`src/rtl/uart_rx_if.sv`:
```
// -----------------------------------------------------------------------------
// uart_rx_if
// Byte-stream interface between the UART receiver and its consumer.
//   rdata   : received byte, LSB = first data bit on the wire
//   rvalid  : rdata holds an unconsumed byte
//   rready  : consumer accepts rdata when rvalid && rready at a clock edge
//   ferr    : one-cycle pulse, stop bit sampled low, byte discarded
//   overrun : one-cycle pulse, byte completed while the buffer was full
// master = receiver side, slave = consumer side.
// -----------------------------------------------------------------------------
interface uart_rx_if;
    logic [7:0] rdata;
    logic       rvalid;
    logic       rready;
    logic       ferr;
    logic       overrun;

    modport master (
        output rdata,
        output rvalid,
        output ferr,
        output overrun,
        input  rready
    );

    modport slave (
        input  rdata,
        input  rvalid,
        input  ferr,
        input  overrun,
        output rready
    );
endinterface

```
`src/rtl/uart_rx.sv`:
```
// -----------------------------------------------------------------------------
// uart_rx
// 8N1 UART receiver. The asynchronous rxd line is synchronised, a falling edge
// starts a frame, and every bit is sampled once near its middle. A single-byte
// buffer is presented on a valid/ready interface; framing errors and overruns
// are reported as one-cycle pulses.
// Ports:
//   clk  : system clock
//   rst  : asynchronous active-low reset (0 = reset)
//   rxd  : serial line, idle high, asynchronous to clk
//   rx   : byte-stream interface (master side), see uart_rx_if
// Parameter:
//   WAIT_DIV : clock cycles per UART bit (>= 4)
// -----------------------------------------------------------------------------
module uart_rx #(
    parameter int WAIT_DIV = 5
) (
    input  logic      clk,
    input  logic      rst,
    input  logic      rxd,
    uart_rx_if.master rx
);

    localparam int CW = $clog2(WAIT_DIV);
    localparam logic [CW-1:0] HALF = CW'((WAIT_DIV - 1) / 2);
    localparam logic [CW-1:0] LAST = CW'(WAIT_DIV - 1);

    typedef enum logic [2:0] {
        IDLE,
        START,
        DATA,
        STOP,
        WAIT_HIGH
    } state_t;

    state_t        state_q, state_d;
    logic [CW-1:0] wait_q, wait_d;
    logic [2:0]    bit_q, bit_d;
    logic [7:0]    shift_q, shift_d;
    logic          sync1_q, sync2_q, prev_q;
    logic [2:0]    live_q;
    logic [7:0]    rdata_q, rdata_d;
    logic          rvalid_q, rvalid_d;
    logic          ferr_q, ferr_d;
    logic          ovr_q, ovr_d;

    logic          rxd_s;
    logic          armed;
    logic          byte_done;
    logic          frame_err;
    logic          drain;

    assign rxd_s = sync2_q;
    // The sync flops and prev_q come out of reset as "idle high". Edge
    // detection waits until the whole chain has been refilled from the real
    // line, so a line that is low when reset releases never looks like a
    // fresh start edge.
    assign armed = live_q[2];
    assign drain = rvalid_q && rx.rready;

    // State register and all sequential state
    always_ff @(posedge clk or negedge rst) begin
        if (!rst) begin
            state_q  <= IDLE;
            wait_q   <= '0;
            bit_q    <= '0;
            shift_q  <= '0;
            sync1_q  <= 1'b1;
            sync2_q  <= 1'b1;
            prev_q   <= 1'b1;
            live_q   <= '0;
            rdata_q  <= '0;
            rvalid_q <= 1'b0;
            ferr_q   <= 1'b0;
            ovr_q    <= 1'b0;
        end else begin
            state_q  <= state_d;
            wait_q   <= wait_d;
            bit_q    <= bit_d;
            shift_q  <= shift_d;
            sync1_q  <= rxd;
            sync2_q  <= sync1_q;
            prev_q   <= sync2_q;
            live_q   <= {live_q[1:0], 1'b1};
            rdata_q  <= rdata_d;
            rvalid_q <= rvalid_d;
            ferr_q   <= ferr_d;
            ovr_q    <= ovr_d;
        end
    end

    // Next-state logic: bit timing, deserialisation and frame checks
    always_comb begin
        state_d   = state_q;
        wait_d    = wait_q;
        bit_d     = bit_q;
        shift_d   = shift_q;
        byte_done = 1'b0;
        frame_err = 1'b0;
        case (state_q)
            IDLE: begin
                wait_d = '0;
                if (armed && !rxd_s && prev_q) begin
                    state_d = START;
                end
            end
            START: begin
                if (wait_q == HALF) begin
                    // A line back high at mid start bit was only a glitch.
                    wait_d  = '0;
                    bit_d   = '0;
                    state_d = rxd_s ? IDLE : DATA;
                end else begin
                    wait_d = wait_q + CW'(1);
                end
            end
            DATA: begin
                if (wait_q == LAST) begin
                    wait_d  = '0;
                    shift_d = {rxd_s, shift_q[7:1]};
                    bit_d   = bit_q + 3'd1;
                    if (bit_q == 3'd7) begin
                        state_d = STOP;
                    end
                end else begin
                    wait_d = wait_q + CW'(1);
                end
            end
            STOP: begin
                if (wait_q == LAST) begin
                    wait_d = '0;
                    if (rxd_s) begin
                        byte_done = 1'b1;
                        state_d   = IDLE;
                    end else begin
                        frame_err = 1'b1;
                        state_d   = WAIT_HIGH;
                    end
                end else begin
                    wait_d = wait_q + CW'(1);
                end
            end
            WAIT_HIGH: begin
                // A break holds the line low: report it once, then wait.
                if (rxd_s) begin
                    state_d = IDLE;
                end
            end
            default: state_d = IDLE;
        endcase
    end

    // Output logic: byte buffer, handshake and status pulses
    always_comb begin
        rdata_d  = rdata_q;
        rvalid_d = rvalid_q;
        ferr_d   = frame_err;
        ovr_d    = 1'b0;
        if (drain) begin
            rvalid_d = 1'b0;
        end
        if (byte_done) begin
            // A buffer being drained in this very cycle counts as free.
            if (!rvalid_q || drain) begin
                rdata_d  = shift_q;
                rvalid_d = 1'b1;
            end else begin
                ovr_d = 1'b1;
            end
        end
    end

    assign rx.rdata   = rdata_q;
    assign rx.rvalid  = rvalid_q;
    assign rx.ferr    = ferr_q;
    assign rx.overrun = ovr_q;

endmodule

```
`src/flat_wrapper.sv`:
```
// flat-port wrapper written by rule: the top's interface ports become plain ports
module uart_rx_flat 
#(
    parameter int WAIT_DIV = 5
)
  (clk, rst, rxd, rx_rdata, rx_rvalid, rx_ferr, rx_overrun, rx_rready);
  uart_rx_if rx_i ();
  input  logic clk;
  input  logic rst;
  input  logic rxd;
  output wire logic [$bits(rx_i.rdata)-1:0] rx_rdata;
  output wire logic [$bits(rx_i.rvalid)-1:0] rx_rvalid;
  output wire logic [$bits(rx_i.ferr)-1:0] rx_ferr;
  output wire logic [$bits(rx_i.overrun)-1:0] rx_overrun;
  input wire logic [$bits(rx_i.rready)-1:0] rx_rready;
  assign rx_rdata = rx_i.rdata;
  assign rx_rvalid = rx_i.rvalid;
  assign rx_ferr = rx_i.ferr;
  assign rx_overrun = rx_i.overrun;
  assign rx_i.rready = rx_rready;
  uart_rx #(.WAIT_DIV(WAIT_DIV)) u_core (.clk(clk), .rst(rst), .rxd(rxd), .rx(rx_i));
endmodule
```
`config.mk`:
```
export PLATFORM = asap7
export DESIGN_NAME = uart_rx_flat
export DESIGN_NICKNAME = d
export VERILOG_FILES = /design/src/rtl/uart_rx_if.sv /design/src/rtl/uart_rx.sv /design/src/flat_wrapper.sv
export SDC_FILE = /design/constraint.sdc
export NUM_CORES = 1
export LEC_CHECK = 0
export BUFFER_PORTS_ARGS = -buffer_cell BUFx2_ASAP7_75t_R
export CORE_MARGIN = 1.5
export CORE_UTILIZATION = 53
export CORNER = BC
export CTS_CLUSTER_DIAMETER = 40
export DETAILED_ROUTE_END_ITERATION = 12
export HOLD_SLACK_MARGIN = 6.0
export PLACE_DENSITY = 0.76
export SLEW_MARGIN = 20
export SYNTH_ARGS = -nofsm -noshare
export SYNTH_HDL_FRONTEND = slang
export SYNTH_SLANG_ARGS = --single-unit
```
`constraint.sdc`:
```
# times in ps, capacitances in fF
create_clock -name clk -period 160 [get_ports clk]
set_input_delay 16 -clock clk [delete_from_list [all_inputs] [get_ports clk]]
set_output_delay 16 -clock clk [all_outputs]
set_load 0.5 [all_outputs]
```
After elaboration in Yosys (flattened, before gate mapping)
Cells that the tools add are included.

operators by class
  mux-type cells = 26
  add/subtract/negate cells = 2
  reductions and logical operators = 14
  eq/ne operators = 13

operator list
  kind                                                              count
  3-bit 2-to-1 mux                                                  11
  3-bit case mux with 5 select lines                                1
  2-bit by 1-bit != test with 1-bit output (second input constant)  6
  1-bit 2-to-1 mux                                                  11
  3-bit by 2-bit == test with 1-bit output (second input constant)  3
  3-bit == test (second input constant)                             3
  3-bit case mux with 3 select lines                                1
  3-bit by 1-bit adder with 3-bit output (second input constant)    2
  3-bit case mux with 2 select lines                                1
  6-bit AND reduction                                               1
  2-bit AND reduction                                               2
  3-bit by 1-bit == test with 1-bit output (second input constant)  1
  1-bit logical AND                                                 3
  3-bit zero test                                                   1
  3-bit AND reduction                                               1
  3-bit nonzero test                                                1
  1-bit zero test                                                   2
  2-bit 2-to-1 mux                                                  1
  2-bit nonzero test                                                1
  2-bit OR reduction                                                1
  1-bit logical OR                                                  1

storage, ports and cells
  output and inout port bits = 11
  flip-flop bits (word level) = 34
  input bits = 4
  word-level logic and storage cells = 67

Logic depth before layout (Yosys ltp)
Gate-level depths: netlist of the first run.

  word-level depth = 5
  depth in mapped cells = 6
  depth with buffers taken out = 5

Least setup slack after synthesis of the first run
Ideal clock, no wire load.

  path type = register to register
  start point = register u_core.wait_q[1]
  end point = register u_core.rdata_q[7] (netlist: u_core.rx.rdata[7])
  arrival = 165.0 ps
  setup slack = -19.6 ps
  cell stages (with the launch flop) = 7
  data required time = 145.4 ps
  clock period less this slack = 179.6 ps
  library setup time = 14.6 ps
  path buffers = 1
  cell sequence = DFFASRHQNx1 -> INVx4 -> OR3x2 -> OR4x1 -> BUFx6f -> NAND2x1 -> OA21x2

between the ends
  cells in the longest elaborated chain, start to end = 4

RTL lines
  item                                  line            RTL
  start, declared                       uart_rx.sv:37   logic [CW-1:0] wait_q, wait_d;
  start signal, assigned                uart_rx.sv:78   wait_q <= wait_d;
  3-bit == test                         uart_rx.sv:130  if (wait_q == LAST) begin
  1-bit 2-to-1 mux                      uart_rx.sv:130
  1-bit 2-to-1 mux                      uart_rx.sv:100  case (state_q)
  2-bit AND reduction (no source line)  --
  end signal, assigned                  uart_rx.sv:85   rdata_q <= rdata_d;
  end, declared                         uart_rx.sv:42   logic [7:0] rdata_q, rdata_d;

Every way passes these cells.
A chain may end at the register's enable or synchronous reset.

Worst setup path after layout of the first run
  start point = register u_core.state_q[0]
  end point = register u_core.rdata_q[7] (netlist: u_core.rx.rdata[7])

between the ends
  cells in the longest elaborated chain, start to end = 3

RTL lines
  item                                      line            RTL
  start, declared                           uart_rx.sv:36   state_t state_q, state_d;
  start signal, assigned                    uart_rx.sv:77   state_q <= state_d;
  3-bit by 2-bit == test with 1-bit output  uart_rx.sv:100
  1-bit 2-to-1 mux                          uart_rx.sv:100
  2-bit AND reduction (no source line)      --

Every way passes these cells.

==> metrics, run 1 <==
final cell count without fillers 310; CTS H-tree depth 2; RePlAce Congestion 0.514; drt wl/cell 1.58 µm; ANT nets after route 0; Async S/R FF share, synth 1.00; vias in the first global route 1,726; chip height 9.82 µm; largest net degree at the start of global routing 19; Final Max Tran Viols 0; min cycle time layout 178 ps; Die ar. 96.4 µm²; sequential share of power 0.354; Crit. End Element flop; Placed Cells 279; area growth from synthesis to layout 38.8%; count of different cell masters after synthesis 35; clock skew 3.86 ps; cts bufs inserted 5; CTS tree built; Overflow after GRT 0; fmax 5620 MHz; Reg area 12.9 µm²; FF+latch count, synth 34; IO Pins 15; most common cell after layout, fill and taps aside BUFx3; sequential area share after synthesis 0.523; clock transition at the registers of the reported paths 26 ps; diode count 0; Worst Hold Class in -> reg; most frequent cells in the layout BUFx3, TIEHIx1, DFFASRHQNx1, BUFx2, INVx1; fillers 214; Pwr Density 38,900 nW/µm²; cell at the slowest stage of the critical path DFFASRHQNx1; DR vias/cell 5.92; run status finished with violations; critical path required time 186 ps; Syn Area/Cell 0.160 µm²; failing checks setup timing; synth warn 1; routed wire length 491 µm; root buffer cell BUFx2; Lkg Pwr 0.0198 µW; Final Power 1330 µW; CP max stage delay 61 ps; FP Rows 24; Slew @ Worst Pin 59.9 ps; DR vias 1,836; Pre-Repair DR Iteration Count 2; Sw Ratio 0.379; top_reg_cell synth DFFASRHQNx1; Initial DRC Count 35; Clock power frac 0.131; Comb power frac 0.515; CP startpoint kind flop; CORE AREA 44.1 µm²; Final period util 1.11; share of cells above drive strength 1 0.458; max_slew headroom 0.813; Multi-input gate area 10.3 µm²; # setup viols final 27; Starting Density 0.559; gr usage total 0.0655; NetSw 504 µW; Final HPWL DP 337 µm; crit path kind reg -> reg; Port Buf Inserts 14; RSZ-0062 raised after global routing true; clock buffer depth 2; crit path max fanout 5; Setup WS post-layout -17.8 ps; max cap viols 0; final hold violation count 0; Skew-Pair Late Insertion Delay 40 ps; Die Span X 9.82 µm; P_int 826 µW; Worst Path Arrival 204 ps; Mapped Area 24.6 µm²; drt drc 0; critical path, cell by cell OR3x1, OR4x1, BUFx6f, NAND2x1, OA21x2; VDD IR max 8180 µV; cells after synthesis 154; TritonCTS Sinks 34; Final Net Count 265; first-pass GRT wire length 817 µm
[final cells by class]
type                    instances  share of cell area
clock inverters                 3             0.00725
tie cells                      35              0.0448
flip-flops and latches         34               0.377
repair buffers                 71               0.183
clock buffers                   5              0.0107
multi-input cells              89               0.300
well taps                      48              0.0409
inverters                      25              0.0367
[power groups by stage]
stage                     Clock (µW)  Sequential [µW]  Combinational (µW)
after floorplan                    0              478                 429
after global placement             0              474                 599
after detailed placement           0              478                 609
after CTS                        175              468                 665
after global routing             187              476                 711
final                            175              470                 686
[state kept, by name, indices dropped and copies added, names as in the netlist, 3 cells and up]
| name | flops |
|---|---|
| u_core.shift_q | 8 |
| u_core.live_q | 3 |
| u_core.state_q | 3 |
| u_core.rx.rdata | 8 |
| u_core.bit_q | 3 |
| u_core.wait_q | 3 |
[cells in the mapped netlist, drive strengths merged, types with 3 or more instances]
cell | count | area [µm²]
NOR2 | 3 | 0.379
OAI21 | 4 | 0.467
BUF | 5 | 0.598
AO21 | 9 | 0.802
AND3 | 10 | 0.875
AOI21 | 15 | 1.75
OR3 | 8 | 0.744
OA211 | 3 | 0.350
NAND2 | 6 | 0.583
INV | 25 | 1.20
DFFASRHQN | 34 | 12.9
OA21 | 11 | 1.12
AND5 | 3 | 0.525
AND2 | 7 | 1.02
[repair_timing]
action,CTS,global route
gates cloned,1,1
hold buffers,11,0
resized for setup,7,3
setup buffers,10,1
endpoints found under the hold margin,24,0
setup endpoints to repair,26,27
pin swaps,13,17
[worst paths after layout]
path                                   start            endpoint  slack (ps)  depth (start not counted)
min in group asynchronous                rst        u_core.rxd_s          19                          5
max in group asynchronous                rst    u_core.wait_q[0]         113                          5
hold reg to reg               u_core.sync1_q        u_core.rxd_s          31                          1
setup / recovery           u_core.state_q[0]  u_core.rx.rdata[7]         -18                          5
hold / removal                           rxd      u_core.sync1_q           9                          4
setup reg to reg           u_core.state_q[0]  u_core.rx.rdata[7]         -18                          5
[layer usage]
metal,global-route usage,routed length (µm)
M7,0,0
M6,0,0
M5,0.0214,15
M4,0.0190,48
M3,0.131,250
M2,0.147,177
[per-stage QoR]
stage | TNS, ps | hold slack [ps] | util | area, µm² | setup slack [ps]
after detailed placement | -210 | 17.2 | 0.709 | 31.2 | -16.3
final | -363 | 9.15 | 0.775 | 34.2 | -17.8
after global placement | -159 | 17.1 | 0.709 | 31.2 | -11.9
after CTS | -250 | 8.32 | 0.771 | 34.0 | -12.8
after global routing | -451 | 7.44 | 0.775 | 34.2 | -21.5
after floorplan | -175 | -9.79 | - | 26.3 | -19.5
[kinds of logic after synthesis]
| family | Yosys count | share of synthesized area |
|---|---|---|
| compound gates | 47 | 0.211 |
| simple gates | 42 | 0.191 |
| flops | 34 | 0.523 |
| buf+inv | 30 | 0.0728 |
| other cells | 1 | 0.00178 |
[worst max-delay path: cells and delay by family (launching register included)]
family / cells / cell delay (ps)
flip-flops: 1 / 61
AND/OR/NAND/NOR: 3 / 68
buffers and inverters: 1 / 18
AO/OA/AOI/OAI: 1 / 17
No activity file was read; power rests on OpenSTA's default activity.
==> inputs of run 2 (changes only) <==
- CORE_ASPECT_RATIO: default -> 0.9
- MAX_ROUTING_LAYER: default -> M5
==> metrics, run 2 (synthesis results as in run 1) <==
gr usage total 0.0859; M4 WL post-DR 56 µm; cell at the slowest stage of the critical path DFFASRHQNx1; Final period util 1.10; M2 Wirelength 175 µm; P_int 836 µW; routed wire length 487 µm; # setup viols final 22; TritonCTS Sinks 34; most frequent cells in the layout TIEHIx1, DFFASRHQNx1, BUFx3, BUFx2, INVx1; CP startpoint kind flop; most used cell, CP OA211x2; Overflow after GRT 0; Worst Path Arrival 201 ps; sequential share of power 0.353; Lkg Pwr 0.0198 µW; CORE AREA 44.3 µm²; fillers 222; RSZ-0062 raised after global routing true; FP Rows 23; VDD IR max 13,000 µV; Starting Density 0.556; Clock power frac 0.127; NetSw 487 µW; top layer in use M5; final hold violation count 0; CTS H-tree depth 2; Comb power frac 0.519; cts bufs inserted 5; largest net degree at the start of global routing 19; crit path kind reg -> reg; RePlAce Congestion 0.563; clock buffer depth 2; worst hold slack 8.29 ps; crit path max fanout 4; Placed Cells 274; Slew @ Worst Pin 63.8 ps; DR vias/cell 6.05; Worst Hold Class in -> async; diode count 0; CP max stage delay 54 ps; failing checks setup timing; first-pass GRT wire length 802 µm; Skew-Pair Late Insertion Delay 37 ps; Initial DRC Count 20; critical path required time 184 ps; IO Pins 15; min cycle time layout 176 ps; most common cell after layout, fill and taps aside TIEHIx1; Die Span X 10.2 µm; Pre-Repair DR Iteration Count 3; Port Buf Inserts 14; pre-CTS WS -15.9 ps; Die ar. 96.4 µm²; Final HPWL DP 340 µm; fmax 5670 MHz; vias in the first global route 1,730; Reg area 12.9 µm²; critical path, cell by cell BUFx3, OA211x2, OAI21x1, OA211x2, AND4x1, AO21x2; drt wl/cell 1.62 µm; ANT nets after route 0; Final Power 1320 µW; max cap viols 0; clock transition at the registers of the reported paths 20 ps; Final Net Count 259; share of cells above drive strength 1 0.445; chip height 9.47 µm; area growth from synthesis to layout 38.1%; root buffer cell BUFx2; final cell count without fillers 300; max_slew headroom 0.801; drt drc 0; Multi-input gate area 10.5 µm²; clock skew 3.44 ps; Sw Ratio 0.368; Crit. End Element flop; Setup WS post-layout -16.4 ps; Final Max Tran Viols 0; Util after Layout 0.768; M3 WL post-DR 239 µm; DR vias 1,816; run status finished with violations; Pwr Density 38,900 nW/µm²; CTS tree built
run 2: cell count changes in the layout (fill, tap and decap cells not counted), sizes merged:
cell,previous run,this run
BUF,76,71
INV,28,25
run 2: power groups by stage:
stage               Sequential [µW]  Combinational (µW)  Clock [µW]
finish                          467                 687         168
global placement                473                 591           0
detailed placement              476                 601           0
CTS                             465                 673         169
global route                    472                 711         178
floorplan                       478                 429           0
run 2: layout make-up:
type | instances | share of cell area
clock buffers | 6 | 0.0159
inverters | 25 | 0.0364
multi-input cells | 89 | 0.310
flip-flops and latches | 34 | 0.379
well taps | 46 | 0.0395
tie cells | 35 | 0.0450
repair buffers | 65 | 0.174
run 2: what timing repair did:
item,4_1_cts,5_1_grt
resized for setup,11,2
gates cloned,1,1
hold buffers,9,0
endpoints found under the setup margin,22,24
hold endpoints to repair,24,0
pin swaps,5,10
setup buffers,8,1
run 2: final timing paths:
kind                       cells past startpoint              start                 end  slack [ps]
setup / recovery                               6  u_core.state_q[2]   u_core.state_q[0]         -16
setup reg to reg                               6  u_core.state_q[2]   u_core.state_q[0]         -16
hold / removal                                 4                rst        u_core.rxd_s           8
min in group clk                               4          rx_rready    u_core.rx.rvalid           9
max in group asynchronous                      5                rst  u_core.rx.rdata[3]         102
hold reg to reg                                1     u_core.sync1_q        u_core.rxd_s          31
run 2: layer usage:
layer	vias up	track usage
M1	686	-
M2	991	0.152
M3	128	0.127
M4	11	0.0215
M5	0	0.0216
M6	0	-
M7	-	-
run 2: through the flow:
step / TNS (ps) / area [µm²]
after floorplan: -175 / 26.3
after global placement: -137 / 30.9
after detailed placement: -184 / 30.9
after CTS: -203 / 33.8
after global routing: -340 / 34.0
final: -250 / 34.0
run 2: critical path: cells and delay by family, from the launching register on:
kind,cells,cell delay [ps]
DFF,1,54
AOI/OAI and AO/OA,4,68
buffers and inverters,1,21
and+or+nand+nor,1,22
